`src/rtl/prbs_sched_pkg.sv`:
```
// prbs_sched_pkg: shared definitions for the PRBS code-word scheduler.
//   state_t / ST_*  : controller state encoding (RESEED, WARMUP, RUN)
//   ID_W            : requester-index width for the default requester count
//   SEED_W          : generator seed width
//   seed_sanitize() : maps an all-zero seed onto a fallback seed, because an
//                     LFSR seeded with zero locks up
package prbs_sched_pkg;

  typedef logic [1:0] state_t;

  localparam state_t ST_RESEED = 2'd0;
  localparam state_t ST_WARMUP = 2'd1;
  localparam state_t ST_RUN    = 2'd2;

  localparam int NUM_REQ_DEF = 4;
  localparam int ID_W        = $clog2(NUM_REQ_DEF);
  localparam int SEED_W      = 11;

  function automatic logic [SEED_W-1:0] seed_sanitize(
    input logic [SEED_W-1:0] seed,
    input logic [SEED_W-1:0] dflt
  );
    return (seed == '0) ? dflt : seed;
  endfunction

endpackage

```
`src/rtl/prbs_code_sched_rr_arbiter.sv`:
```
// rr_arbiter: combinational round-robin pick.
//   req     in  NUM_REQ  request vector
//   ptr     in  ID_W     highest-priority index for this cycle
//   win_oh  out NUM_REQ  one-hot winner (zero when no request)
//   win_idx out ID_W     winner index
//   any_req out 1        at least one request present
module rr_arbiter #(
  parameter int NUM_REQ = 4,
  parameter int ID_W    = $clog2(NUM_REQ)
) (
  input  logic [NUM_REQ-1:0] req,
  input  logic [ID_W-1:0]    ptr,
  output logic [NUM_REQ-1:0] win_oh,
  output logic [ID_W-1:0]    win_idx,
  output logic               any_req
);

  int unsigned     cand;
  logic [ID_W-1:0] cidx;

  // Scan from ptr upward with wrap; the first set bit wins.
  always_comb begin
    win_oh  = '0;
    win_idx = '0;
    any_req = 1'b0;
    cand    = 0;
    cidx    = '0;
    for (int k = 0; k < NUM_REQ; k++) begin
      cand = (int'(ptr) + k) % NUM_REQ;
      cidx = ID_W'(cand);
      if (!any_req && req[cidx]) begin
        any_req      = 1'b1;
        win_idx      = cidx;
        win_oh[cidx] = 1'b1;
      end
    end
  end

endmodule

```
`src/rtl/prbs_code_sched.sv`:
```
// prbs_code_sched: seed/reset sequencer and round-robin word distributor for
// a free-running parallel PRBS generator.
//   clk, resetb          clock, asynchronous active-low reset
//   cfg_seed, reseed_req seed applied on a reseed pulse (zero -> DEFAULT_SEED)
//   req / gnt            level requests, one-hot single-cycle grants
//   rsp_valid/ready/data/id  registered response slot carrying the granted word
//   busy                 high while not in RUN
//   prbs_rstb, prbs_seed registered reset and seed toward the generator
//   prbs_dat             generator word, used only in RUN
// Optional build macro PRBS_ZERO_GUARD_EN: a zero word in RUN is never granted;
// it forces a reseed with DEFAULT_SEED and sets the sticky zero_err output.
module prbs_code_sched
  import prbs_sched_pkg::*;
#(
  parameter int                        BIT_COUNT      = 16,
  parameter int                        REMAINDER_SIZE = 11,
  parameter int                        NUM_REQ        = 4,
  parameter logic [REMAINDER_SIZE-1:0] DEFAULT_SEED   = 11'h5A5,
  parameter int                        WARMUP_CYCLES  = 2
) (
  input  logic                        clk,
  input  logic                        resetb,
  input  logic [REMAINDER_SIZE-1:0]   cfg_seed,
  input  logic                        reseed_req,
  input  logic [NUM_REQ-1:0]          req,
  output logic [NUM_REQ-1:0]          gnt,
  output logic                        rsp_valid,
  input  logic                        rsp_ready,
  output logic [BIT_COUNT-1:0]        rsp_data,
  output logic [$clog2(NUM_REQ)-1:0]  rsp_id,
  output logic                        busy,
  output logic                        prbs_rstb,
  output logic [REMAINDER_SIZE-1:0]   prbs_seed,
  input  logic [BIT_COUNT-1:0]        prbs_dat
`ifdef PRBS_ZERO_GUARD_EN
  ,output logic                       zero_err
`endif
);

  localparam int IDW = $clog2(NUM_REQ);
  localparam int WW  = $clog2(WARMUP_CYCLES + 1);

  state_t           state;
  state_t           next_state;
  logic [WW-1:0]    warm_cnt;
  logic [IDW-1:0]   rr_ptr;
  logic [NUM_REQ-1:0] win_oh;
  logic [IDW-1:0]   win_idx;
  logic             any_req;
  logic             slot_free;
  logic             zero_hit;
  logic             grant_ok;

  rr_arbiter #(
    .NUM_REQ (NUM_REQ),
    .ID_W    (IDW)
  ) u_arb (
    .req     (req),
    .ptr     (rr_ptr),
    .win_oh  (win_oh),
    .win_idx (win_idx),
    .any_req (any_req)
  );

  // The slot can take a new word if empty or being drained this cycle.
  assign slot_free = !rsp_valid || rsp_ready;

`ifdef PRBS_ZERO_GUARD_EN
  assign zero_hit = (state == ST_RUN) && any_req && slot_free && (prbs_dat == '0);
`else
  assign zero_hit = 1'b0;
`endif

  // A reseed in the same cycle suppresses the grant.
  assign grant_ok = (state == ST_RUN) && any_req && slot_free && !reseed_req && !zero_hit;

  always_comb begin
    next_state = state;
    case (state)
      ST_RESEED: next_state = ST_WARMUP;
      ST_WARMUP: if (warm_cnt == '0) next_state = ST_RUN;
      ST_RUN:    next_state = ST_RUN;
      default:   next_state = ST_RESEED;
    endcase
    if (reseed_req || zero_hit) next_state = ST_RESEED;
  end

  assign busy = (state != ST_RUN);

  // Controller state, generator reset/seed.
  always_ff @(posedge clk or negedge resetb) begin
    if (!resetb) begin
      state     <= ST_RESEED;
      warm_cnt  <= '0;
      prbs_rstb <= 1'b0;
      prbs_seed <= DEFAULT_SEED;
    end else begin
      state     <= next_state;
      prbs_rstb <= (next_state != ST_RESEED);
      if (state == ST_RESEED)
        warm_cnt <= WW'(WARMUP_CYCLES - 1);
      else if (state == ST_WARMUP && warm_cnt != '0)
        warm_cnt <= warm_cnt - 1'b1;
      if (reseed_req)
        prbs_seed <= seed_sanitize(cfg_seed, DEFAULT_SEED);
      else if (zero_hit)
        prbs_seed <= DEFAULT_SEED;
    end
  end

  // Grant pulse, round-robin pointer and response slot.
  always_ff @(posedge clk or negedge resetb) begin
    if (!resetb) begin
      gnt       <= '0;
      rr_ptr    <= '0;
      rsp_valid <= 1'b0;
      rsp_data  <= '0;
      rsp_id    <= '0;
    end else begin
      gnt <= grant_ok ? win_oh : '0;
      if (grant_ok) begin
        rsp_valid <= 1'b1;
        rsp_data  <= prbs_dat;
        rsp_id    <= win_idx;
        rr_ptr    <= (win_idx == IDW'(NUM_REQ - 1)) ? '0 : win_idx + 1'b1;
      end else if (rsp_ready) begin
        rsp_valid <= 1'b0;
      end
    end
  end

`ifdef PRBS_ZERO_GUARD_EN
  always_ff @(posedge clk or negedge resetb) begin
    if (!resetb)       zero_err <= 1'b0;
    else if (zero_hit) zero_err <= 1'b1;
  end
`endif

endmodule

```
`config.mk`:
```
export PLATFORM = ihp-sg13g2
export DESIGN_NAME = prbs_code_sched
export DESIGN_NICKNAME = d
export VERILOG_FILES = /design/src/rtl/prbs_sched_pkg.sv /design/src/rtl/prbs_code_sched_rr_arbiter.sv /design/src/rtl/prbs_code_sched.sv
export SDC_FILE = /design/constraint.sdc
export NUM_CORES = 1
export LEC_CHECK = 0
export ABC_AREA = 1
export ABC_CLOCK_PERIOD_IN_PS = 1100
export BUFFER_PORTS_ARGS = -buffer_cell sg13g2_buf_2
export CORE_ASPECT_RATIO = 0.5
export CORE_MARGIN = 22
export CORE_UTILIZATION = 25
export CTS_BUF_LIST = sg13g2_buf_16
export DETAILED_ROUTE_END_ITERATION = 12
export GPL_TIMING_DRIVEN = 0
export PLACE_DENSITY = 0.49
export SYNTH_ARGS = -nofsm -noshare
export SYNTH_HDL_FRONTEND = slang
export SYNTH_SLANG_ARGS = --single-unit
```
`constraint.sdc`:
```
create_clock -name clk -period 1.1 [get_ports clk]
set_input_delay 0.11 -clock clk [delete_from_list [all_inputs] [get_ports clk]]
set_output_delay 0.11 -clock clk [all_outputs]
set_load 0.01 [all_outputs]
```
==> results of run 1 <==
## power breakdown
| part | internal (µW) | switching (µW) | total, µW |
|---|---|---|---|
| logic | 1000 | 969 | 1970 |
| registers | 2610 | 150 | 2760 |
| clock network | 1210 | 492 | 1700 |
| total | 4820 | 1610 | 6430 |
## final timing paths
path	to	from	depth (start not counted)	slack (ns)
worst min register to register	warm_cnt[1]$_DFFE_PN0P_	warm_cnt[1]$_DFFE_PN0P_	2	0.29
max in group asynchronous	rsp_data[8]$_DFFE_PN0P_	resetb	4	0.21
min in group asynchronous	prbs_seed[7]$_DFFE_PN1P_	resetb	2	0.32
worst max register to register	rr_ptr[1]$_DFFE_PN0P_	rr_ptr[0]$_DFFE_PN0P_	12	-0.1
worst max-delay path	rr_ptr[1]$_DFFE_PN0P_	rr_ptr[0]$_DFFE_PN0P_	12	-0.1
worst min-delay path	rsp_data[4]$_DFFE_PN0P_	prbs_dat[4]	2	0.14
## kinds of logic after synthesis
group,count (synthesis),share of synthesized area [%]
AOI/OAI and AO/OA,17,4.36
xor gates and xnor gates,2,0.802
buffers and inverters,27,8.63
DFF,41,55.5
muxes,21,10.5
and+or+nand+nor,82,20.2
## layer usage
layer,routed length [µm],part of all wire (%),vias up
Metal1,-,-,882
Metal2,5240,62,755
Metal3,3090,36,26
Metal4,153,1.8,0
Metal5,0,0,-
## cell type report
| cell class | instances | area [µm²] |
|---|---|---|
| fill | 904 | 8970 |
| sequential | 41 | 2010 |
| multi-input combinational | 122 | 1370 |
| timing repair buffer | 100 | 1010 |
| clock buffer | 9 | 408 |
| buffer | 7 | 198 |
| inverter | 20 | 125 |
| clock inverter | 7 | 38.1 |
## sequential cells by signal (all words and copies together) (netlist names)
| signal | cells |
|---|---|
| rsp_data | 16 |
| rsp_valid | 1 |
| warm_cnt | 2 |
| state | 2 |
| gnt | 4 |
| rsp_id | 2 |
| prbs_rstb | 1 |
| rr_ptr | 2 |
| prbs_seed | 11 |
## layout by cell type, fill, tap and decap left out
master	instances
sg13g2_buf_16	15
sg13g2_xor2_1	1
sg13g2_inv_8	1
sg13g2_buf_2	73
sg13g2_nor2b_1	3
sg13g2_inv_2	2
sg13g2_xnor2_1	1
sg13g2_buf_8	4
sg13g2_buf_4	1
sg13g2_a21o_1	1
sg13g2_mux2_1	21
sg13g2_nor3_1	3
sg13g2_nor3_2	2
sg13g2_nor2_2	12
sg13g2_nor2_1	9
sg13g2_dfrbpq_1	40
sg13g2_and2_1	2
sg13g2_nor4_1	2
sg13g2_dfrbpq_2	1
sg13g2_buf_1	23
sg13g2_nand2_2	16
sg13g2_a21oi_2	2
sg13g2_o21ai_1	7
sg13g2_a21oi_1	7
sg13g2_nand4_1	2
sg13g2_inv_1	24
sg13g2_nand3_1	5
sg13g2_nand3b_1	6
sg13g2_nand2b_1	3
sg13g2_nand2_1	17
## repair_timing
item                                    4_1_cts  5_1_grt
hold endpoints to repair                      0        0
resized for setup                            26       13
setup buffers                                13        5
pin swaps                                     8       17
endpoints found under the setup margin       25       25
## worst max-delay path: stages, from the launching register on
cell             delay (ns)
sg13g2_dfrbpq_2        0.22
sg13g2_buf_8           0.09
sg13g2_inv_8           0.03
sg13g2_nand2_1         0.04
sg13g2_nand2_2         0.07
sg13g2_buf_1           0.09
sg13g2_nand2_2         0.05
sg13g2_nand3_1         0.12
sg13g2_buf_1           0.10
sg13g2_nor3_2          0.08
sg13g2_nor2_2          0.07
sg13g2_a21oi_2         0.07
sg13g2_nand2_1         0.05
## stage by stage
step / TNS (ns) / total power (µW) / setup WS [ns] / area, µm² / utilization (%)
floorplan: 0 / 3770 / 0.0543 / 3620 / -
global placement: -1.52 / 4320 / -0.0813 / 4250 / 30.1
detailed placement: -10.49 / 4370 / -0.570 / 4350 / 30.8
CTS: -1.51 / 6360 / -0.0851 / 5110 / 36.2
global route: -2.78 / 6710 / -0.180 / 5160 / 36.5
finish: -1.03 / 6430 / -0.0970 / 5160 / 36.5
==> flow_metrics.py, run 1 <==
metrics = {
    "detailed_routing": {
        "postRouteAntennaNets": 0,
        "wire_per_inst_um": 27.7,
        "vias": 1663,
        "drt_iter0_drc": 93,
        "detailedRoute.firstPassIterationCount": 4,
        "vias_per_inst": 5.43,
        "wl_um": 8490,
        "drc_errors": 0,
    },
    "logic_synthesis": {
        "synth.avg_cell_area_um2": 19.0,
        "yosysUniqueCellTypes": 24,
        "synth.area.top_cells": "sg13g2_dfrbpq_1 (56%), sg13g2_mux2_1 (11%), sg13g2_nand2_1 (4.0%)",
        "synth-seq-cells": 41,
        "yosysTopAreaCellShare_pct": 55.5,
        "ys.warnings.count": 1,
        "synth.top_cells.by_count": "sg13g2_dfrbpq_1 (41), sg13g2_mux2_1 (21), sg13g2_nand2_1 (20)",
        "yosysSeqAreaShare_pct": 55.5,
        "mapped_area_um2": 3620,
        "synth-main-ff-cell": "sg13g2_dfrbpq_1",
        "postSynthNetCount": 225,
        "syn-instance-count": 190,
        "synth_top_cell_by_area": "sg13g2_dfrbpq_1",
        "synth.most_common_cell": "sg13g2_dfrbpq_1",
    },
    "placed_design": {
        "globalplace.congestion": 0.486,
        "quantity_of_i_o_buffers_inserted_on_ports": 70,
        "hpwl_um": 6580,
        "place_inst": 273,
    },
    "clocking": {
        "cts_sinks": 41,
        "cts_tree": "built",
        "numCtsBuffers": 9,
        "cts_hold_bufs": 0,
        "clock_transition_at_the_registers_of_the_reported_paths_ns": 0.02,
        "cts_htree_levels": 3,
        "clock-root-buffer": "sg13g2_buf_16",
        "max-clock-path-buffers": 2,
        "worst_skew_pair.late_latency_ns": 0.16,
    },
    "timing": {
        "fin_worst_hold_slack_ns": 0.141,
        "timing_worst_slew_pin_value_ns": 0.232,
        "layout_min_cycle_time_ns": 1.20,
        "timing.final.hold_violations": 0,
        "fanout_violations": 0,
        "grt_setup_unrepaired": "true",
        "timing.slew.headroom_pct": 90.7,
        "final.setup.worst_slack_ns": -0.0970,
        "fin_skew_ns": 0.00174,
        "timing.final.max_slew_violations": 0,
        "fmaxAchievable_mhz": 835,
        "final_min_period_over_clock_period_pct": 109,
        "setup_violations": 23,
    },
    "global_route": {
        "grt_first_pass_wirelength_um": 12500,
        "grtUsagemetal4_pct": 0,
        "initial_antenna_violation_count": 0,
        "total_track_usage_pct": 4.20,
        "gr-usage-metal2_pct": 11.9,
        "grt-busiest-layer": "Metal2",
        "grt_max_degree": 9,
        "gr-usage-metal3_pct": 5.78,
        "global_route.overflow_total": 0,
        "first_global_vias": 1759,
    },
    "setup_path": {
        "end_kind": "flip-flop",
        "worst_ep_arrival_time_ns": 1.24,
        "worst-endpoint-required_ns": 1.14,
        "cp-start-kind": "flip-flop",
        "critical_path_peak_fanout": 6,
        "setup.worst_path.class": "flip-flop to flip-flop",
    },
    "die": {
        "placeableCoreArea_um2": 14100,
        "number_of_rows_created_at_floorplan": 22,
        "ioPinCount": 71,
        "tap_cells": 0,
        "die_area_um2": 27600,
        "initial_core_util_pct": 25.6,
        "die_y_um": 129,
        "floorplan.die.width_um": 214,
    },
    "power_and_ir_drop": {
        "power-per-cell-area_nw_per_um2": 1250,
        "ir_drop_uv": 9600,
        "leakagePower_uw": 0.600,
    },
    "worst_hold_path": {
        "holdCritPathClass": "input port to flip-flop",
    },
    "run_status": {
        "violated_checks": "setup timing",
        "run_status": "complete, but fails checks",
    },
    "flow_run": {
        "drv_cap": 0,
    },
    "final_layout": {
        "layout_overhead_on_the_synthesized_area_pct": 42.7,
        "antenna_cells_inserted": 0,
        "layout-drive-gt1-share_pct": 42.2,
        "final_cell_count_no_fill": 306,
        "final_net_count": 336,
    },
}
No activity file was read; power rests on OpenSTA's default activity.
==> inputs of run 2 (changes only) <==
--- a/config.mk
+++ b/config.mk
@@ -8,7 +8,7 @@
 export ABC_AREA = 1
 export ABC_CLOCK_PERIOD_IN_PS = 1100
 export BUFFER_PORTS_ARGS = -buffer_cell sg13g2_buf_2
-export CORE_ASPECT_RATIO = 0.5
+export CORE_ASPECT_RATIO = 0.75
 export CORE_MARGIN = 22
 export CORE_UTILIZATION = 25
 export CTS_BUF_LIST = sg13g2_buf_16
==> run 2 against run 1 <==
  * The flow still finishes with violations (setup timing)
  * First-iteration DRC count down 55%
  * Cell count down 1.6%
  * Clock power about the same
  * Non-clock buffer count down 5
==> flow_metrics.py, run 2 (same netlist as run 1, synthesis figures left out) <==
metrics = {
    "run_status": {
        "run_status": "complete, but fails checks",
        "violated_checks": "setup timing",
    },
    "final_layout": {
        "layout_overhead_on_the_synthesized_area_pct": 41.9,
        "antenna_cells_inserted": 0,
        "largest_register": "rsp_data",
        "layout.cell_area.non_filler_um2": 5130,
        "final_common_cell": "sg13g2_buf_2",
        "layout-drive-gt1-share_pct": 43.5,
        "most-common-layout-cells": "sg13g2_buf_2 (73), sg13g2_dfrbpq_1 (40), sg13g2_inv_1 (23)",
        "reg_top3": "rsp_data (16), prbs_seed (11), gnt (4)",
        "final_net_count": 331,
        "largest_register_ffs": 16,
    },
    "power_and_ir_drop": {
        "leakagePower_uw": 0.607,
        "p_sw_uw": 1550,
        "clkPwrFrac_pct": 26.6,
        "power-per-cell-area_nw_per_um2": 1240,
        "internal-power_uw": 4820,
        "sw_frac_of_total_pct": 24.3,
        "power.combinational.fraction_pct": 30.2,
        "power.sequential.fraction_pct": 43.2,
        "ir_drop_uv": 18600,
    },
    "setup_path": {
        "critical_path_peak_fanout": 6,
        "cp-start-kind": "flip-flop",
        "end_kind": "flip-flop",
        "setup.worst_path.class": "flip-flop to flip-flop",
        "worst-endpoint-required_ns": 1.14,
        "worst_ep_arrival_time_ns": 1.23,
    },
    "detailed_routing": {
        "postRouteAntennaNets": 0,
        "vias": 1597,
        "drc_errors": 0,
        "drt_iter0_drc": 42,
        "detailedRoute.firstPassIterationCount": 4,
        "wl_um": 7960,
        "vias_per_inst": 5.31,
        "wire_per_inst_um": 26.4,
    },
    "timing": {
        "layout_min_cycle_time_ns": 1.19,
        "timing.slew.headroom_pct": 90.5,
        "timing_worst_slew_pin_value_ns": 0.238,
        "final.setup.worst_slack_ns": -0.0898,
        "timing.final.max_slew_violations": 0,
        "grt_setup_unrepaired": "true",
        "final_min_period_over_clock_period_pct": 108,
        "fin_skew_ns": 0.00247,
        "fmaxAchievable_mhz": 840,
        "fin_worst_hold_slack_ns": 0.139,
        "timing.final.hold_violations": 0,
        "fanout_violations": 0,
        "setup_violations": 22,
    },
    "flow_run": {
        "drv_cap": 0,
    },
    "die": {
        "number_of_rows_created_at_floorplan": 27,
        "die_area_um2": 27100,
        "initial_core_util_pct": 25.6,
        "ioPinCount": 71,
        "floorplan.die.width_um": 183,
        "placeableCoreArea_um2": 14200,
        "tap_cells": 0,
        "die_y_um": 148,
    },
    "clocking": {
        "numCtsBuffers": 9,
        "clock-root-buffer": "sg13g2_buf_16",
        "clock_transition_at_the_registers_of_the_reported_paths_ns": 0.02,
        "cts_sinks": 41,
        "max-clock-path-buffers": 2,
        "cts_tree": "built",
        "cts_hold_bufs": 0,
        "worst_skew_pair.late_latency_ns": 0.16,
        "cts_htree_levels": 3,
    },
    "global_route": {
        "first_global_vias": 1787,
        "total_track_usage_pct": 4.08,
        "initial_antenna_violation_count": 0,
        "global_route.overflow_total": 0,
        "grt_first_pass_wirelength_um": 11900,
        "grt_max_degree": 9,
    },
    "worst_hold_path": {
        "holdCritPathClass": "input port to flip-flop",
    },
    "placed_design": {
        "placement.cell_area_um2": 4350,
        "hpwl_um": 6230,
        "quantity_of_i_o_buffers_inserted_on_ports": 70,
        "globalplace.congestion": 0.571,
    },
}
## run 2: power by group through the flow
stage               clock network [µW]  logic, µW  registers (µW)
floorplan                            0        954            2820
global placement                     0       1570            2760
detailed placement                   0       1600            2760
CTS                               1730       1830            2750
global route                      1780       2100            2780
finish                            1690       1920            2750
## run 2: stage by stage
stage / total power, µW / util (%) / setup WS [ns] / std cells / TNS (ns)
after detailed placement: 4360 / 30.7 / -0.548 / 273 / -10.36
final: 6370 / 36.3 / -0.0898 / 301 / -1.34
after global routing: 6660 / 36.3 / -0.167 / 301 / -2.84
after global placement: 4330 / 30.0 / -0.0784 / 260 / -1.42
after CTS: 6310 / 35.6 / -0.0683 / 299 / -0.963
after floorplan: 3770 / - / 0.0543 / 190 / 0
## run 2: final timing paths
kind | startpoint | endpoint | slack, ns | depth (start not counted)
setup / recovery | rr_ptr[0]$_DFFE_PN0P_ | rr_ptr[0]$_DFFE_PN0P_ | -0.09 | 13
hold / removal | prbs_dat[9] | rsp_data[9]$_DFFE_PN0P_ | 0.14 | 2
setup reg to reg | rr_ptr[0]$_DFFE_PN0P_ | rr_ptr[0]$_DFFE_PN0P_ | -0.09 | 13
hold reg to reg | warm_cnt[1]$_DFFE_PN0P_ | warm_cnt[1]$_DFFE_PN0P_ | 0.27 | 2
max in group asynchronous | resetb | prbs_seed[3]$_DFFE_PN0P_ | 0.50 | 3
min in group asynchronous | resetb | rsp_data[3]$_DFFE_PN0P_ | 0.30 | 2
## run 2: worst max-delay path, stage by stage, from the launching register on
cell and delay, ns:
sg13g2_dfrbpq_2 0.21, sg13g2_buf_16 0.09, sg13g2_buf_16 0.06, sg13g2_nand2_2 0.06
sg13g2_buf_8 0.09, sg13g2_inv_4 0.02, sg13g2_nor2_2 0.03, sg13g2_nand2_2 0.03
sg13g2_nand3_1 0.10, sg13g2_nand2_1 0.08, sg13g2_nand2_2 0.06, sg13g2_nor2_2 0.10
sg13g2_buf_1 0.10, sg13g2_a21oi_2 0.03
## run 2: cell type report
cell class                      instances  area [µm²]
Inverter                               20         123
Clock inverter                          7        38.1
Multi-Input combinational cell        122        1360
Timing Repair Buffer                   95         992
Fill cell                             900        9020
Buffer                                  7         198
Sequential cell                        41        2010
Clock buffer                            9         408
## run 2: per-layer routing
| layer | track usage [%] | wire [µm] | up-vias |
|---|---|---|---|
| Metal5 | 0 | 0 | - |
| Metal4 | 0 | 32 | 0 |
| Metal3 | 7.67 | 4180 | 8 |
| Metal2 | 8.72 | 3750 | 714 |
| Metal1 | - | - | 875 |
## run 2: repair_timing
| action | in CTS | in global routing |
|---|---|---|
| setup buffers | 10 | 3 |
| pin swaps | 7 | 7 |
| endpoints found under the setup margin | 25 | 24 |
| resized for setup | 24 | 20 |
==> inputs of run 3 (changes only) <==
--- a/config.mk
+++ b/config.mk
@@ -5,7 +5,6 @@
 export SDC_FILE = /design/constraint.sdc
 export NUM_CORES = 1
 export LEC_CHECK = 0
-export ABC_AREA = 1
 export ABC_CLOCK_PERIOD_IN_PS = 1100
 export BUFFER_PORTS_ARGS = -buffer_cell sg13g2_buf_2
 export CORE_ASPECT_RATIO = 0.75
@@ -14,7 +13,7 @@
 export CTS_BUF_LIST = sg13g2_buf_16
 export DETAILED_ROUTE_END_ITERATION = 12
 export GPL_TIMING_DRIVEN = 0
-export PLACE_DENSITY = 0.49
+export PLACE_DENSITY = 0.51
 export SYNTH_ARGS = -nofsm -noshare
 export SYNTH_HDL_FRONTEND = slang
 export SYNTH_SLANG_ARGS = --single-unit
==> run 3 against run 2 <==
  * Sequential share of layout area rose by 7.2 points
  * Critical endpoint is now rr_ptr[1]$_DFFE_PN0P_
  * Non-clock buffer count fell by 10
  * Largest power group unchanged
  * Hold slack got worse by 0.040 ns
  * The run now ends clean
==> flow_metrics.py, run 3 <==
metrics = {
    "run_status": {
        "run_status": "complete, no violations",
    },
    "clocking": {
        "cts_sinks": 41,
        "cts_hold_bufs": 0,
        "worst_skew_pair.late_latency_ns": 0.16,
        "cts_tree": "built",
        "cts_htree_levels": 3,
        "clock_transition_at_the_registers_of_the_reported_paths_ns": 0.02,
        "clock-root-buffer": "sg13g2_buf_16",
        "numCtsBuffers": 9,
        "max-clock-path-buffers": 2,
    },
    "power_and_ir_drop": {
        "power-per-cell-area_nw_per_um2": 1220,
        "ir_drop_uv": 10300,
        "leakagePower_uw": 0.512,
    },
    "die": {
        "number_of_rows_created_at_floorplan": 25,
        "floorplan.die.width_um": 173,
        "die_y_um": 140,
        "placeableCoreArea_um2": 12100,
        "tap_cells": 0,
        "ioPinCount": 71,
        "die_area_um2": 24200,
        "initial_core_util_pct": 25.6,
    },
    "timing": {
        "fanout_violations": 0,
        "timing.final.hold_violations": 0,
        "timing.final.max_slew_violations": 0,
        "layout_min_cycle_time_ns": 1.03,
        "grt_setup_unrepaired": "false",
        "timing.slew.headroom_pct": 90.5,
        "setup_violations": 0,
        "final.setup.worst_slack_ns": 0.0677,
        "fin_skew_ns": 0.00290,
        "final_min_period_over_clock_period_pct": 93.8,
        "timing_worst_slew_pin_value_ns": 0.239,
        "fin_worst_hold_slack_ns": 0.0984,
        "fmaxAchievable_mhz": 969,
    },
    "logic_synthesis": {
        "synth.top_cells.by_count": "sg13g2_dfrbpq_1 (41), sg13g2_mux2_1 (23), sg13g2_nand2b_1 (12), sg13g2_o21ai_1 (12), sg13g2_inv_1 (10)",
        "synth.most_common_cell": "sg13g2_dfrbpq_1",
        "syn-instance-count": 140,
        "synth-main-ff-cell": "sg13g2_dfrbpq_1",
        "synth.area.top_cells": "sg13g2_dfrbpq_1 (65%), sg13g2_mux2_1 (13%), sg13g2_nand2b_1 (3.5%)",
        "synth.avg_cell_area_um2": 22.1,
        "ys.warnings.count": 1,
        "yosysTopAreaCellShare_pct": 64.8,
        "yosysSeqAreaShare_pct": 64.8,
        "synth_top_cell_by_area": "sg13g2_dfrbpq_1",
        "postSynthNetCount": 175,
        "yosysUniqueCellTypes": 22,
        "synth-seq-cells": 41,
        "mapped_area_um2": 3100,
    },
    "placed_design": {
        "quantity_of_i_o_buffers_inserted_on_ports": 69,
        "place_inst": 219,
        "hpwl_um": 5510,
        "dp_slack_ns": -0.242,
        "globalplace.congestion": 0.512,
    },
    "final_layout": {
        "layout-drive-gt1-share_pct": 35.4,
        "final_common_cell": "sg13g2_buf_2",
        "largest_register": "rsp_data",
        "reg_top3": "rsp_data (16), prbs_seed (11), gnt (4)",
        "antenna_cells_inserted": 0,
        "final_cell_count_no_fill": 243,
        "layout_overhead_on_the_synthesized_area_pct": 40.0,
        "final_net_count": 273,
        "layout.core_utilization_pct": 35.9,
        "most-common-layout-cells": "sg13g2_buf_2 (71), sg13g2_dfrbpq_1 (39), sg13g2_mux2_1 (23)",
        "largest_register_ffs": 16,
    },
    "detailed_routing": {
        "drt_iter0_drc": 34,
        "detailedRoute.firstPassIterationCount": 4,
        "wire_per_inst_um": 28.2,
        "vias_per_inst": 5.21,
        "vias": 1267,
        "drc_errors": 0,
        "wl_um": 6860,
        "postRouteAntennaNets": 0,
    },
    "setup_path": {
        "crit-reg2reg-launch": "rr_ptr[1]$_DFFE_PN0P_",
        "worstPathCellList": "buf_1 -> buf_4 -> nand2b_1 -> a21o_1 -> and4_1 -> nor2b_1 -> or3_1",
        "setup.worst_path.class": "flip-flop to flip-flop",
        "worst-endpoint-required_ns": 1.15,
        "critical_path_peak_fanout": 8,
        "worst_ep_arrival_time_ns": 1.08,
        "end_kind": "flip-flop",
        "path_delay_family": "simple AND/OR/NAND/NOR gates",
        "worst_r2r_path_depth": 7,
        "cp-start-kind": "flip-flop",
        "critical_path_buffers_and_inverters": 2,
        "reg2reg_setup_slack_ns": 0.07,
        "crit_reg_reg_endpoint": "rr_ptr[1]$_DFFE_PN0P_",
        "worst_path_max_delay_cell": "sg13g2_dfrbpq_1",
        "critPathMaxStageDelay_ns": 0.17,
    },
    "global_route": {
        "grt_first_pass_wirelength_um": 10200,
        "initial_antenna_violation_count": 0,
        "global_route.overflow_total": 0,
        "grt_max_degree": 9,
        "total_track_usage_pct": 4.07,
        "first_global_vias": 1417,
    },
    "flow_run": {
        "drv_cap": 0,
    },
    "worst_hold_path": {
        "timing.hold.worst_endpoint": "prbs_seed[7]$_DFFE_PN1P_",
        "holdCritPathClass": "input port to flip-flop",
        "hold-path-cell-count": 2,
        "hp-start": "cfg_seed[7]",
    },
}
## run 3: area by class of cell
type | instances | area [µm²]
clock inverters | 7 | 38.1
fillers | 790 | 7770
flip-flops and latches | 41 | 2010
inverters | 10 | 54.4
multi-input cells | 84 | 1000
plain buffers | 5 | 39.9
repair buffers | 87 | 787
clock buffers | 9 | 408
## run 3: stage by stage
stage	setup TNS [ns]	power (µW)	cell area, µm²
2_1_floorplan	0	3150	3100
3_3_place_gp	-1.34	3590	3730
3_5_place_dp	-3.91	3620	3800
4_1_cts	0	5350	4300
6_report	0	5290	4340
5_1_grt	0	5520	4340
## run 3: what timing repair did
action | in CTS | in global routing
cloned | 0 | 0
pin swaps | 2 | 2
gates resized for setup | 6 | 3
setup endpoints to repair | 19 | 16
setup buffers | 5 | 3
## run 3: worst max path at each step
stage                     startpoint                       end  cells past startpoint
3_3_place_gp      state[1]$_DFF_PN0_     rr_ptr[1]$_DFFE_PN0P_                      5
5_1_grt        rr_ptr[1]$_DFFE_PN0P_     rr_ptr[1]$_DFFE_PN0P_                      7
2_1_floorplan     state[1]$_DFF_PN0_     rr_ptr[1]$_DFFE_PN0P_                      5
6_report       rr_ptr[1]$_DFFE_PN0P_     rr_ptr[1]$_DFFE_PN0P_                      7
3_5_place_dp      state[1]$_DFF_PN0_   rsp_data[1]$_DFFE_PN0P_                      5
4_1_cts           state[0]$_DFF_PN0_  rsp_data[13]$_DFFE_PN0P_                      5
## run 3: cells by family (layout without fill, tap and decap cells)
kind of cell	after synthesis	after routing	synth area share (%)
AO/OA/AOI/OAI	20	20	6.14
AND/OR/NAND/NOR	41	41	12.7
flip-flops	41	41	64.8
buffers and inverters	15	118	2.93
multiplexers	23	23	13.5
## run 3: routing by layer
metal	track usage [%]	up-vias	wire length [µm]
Metal3	6.79	0	3190
Metal4	0	0	0
Metal5	0	-	0
Metal2	9.80	549	3670
Metal1	-	718	-
## run 3: where the power goes
part / internal, µW / total, µW / switching, µW
Sequential: 2570 / 2710 / 140
Combinational: 503 / 887 / 384
Clock: 1210 / 1690 / 487
Total: 4280 / 5290 / 1010
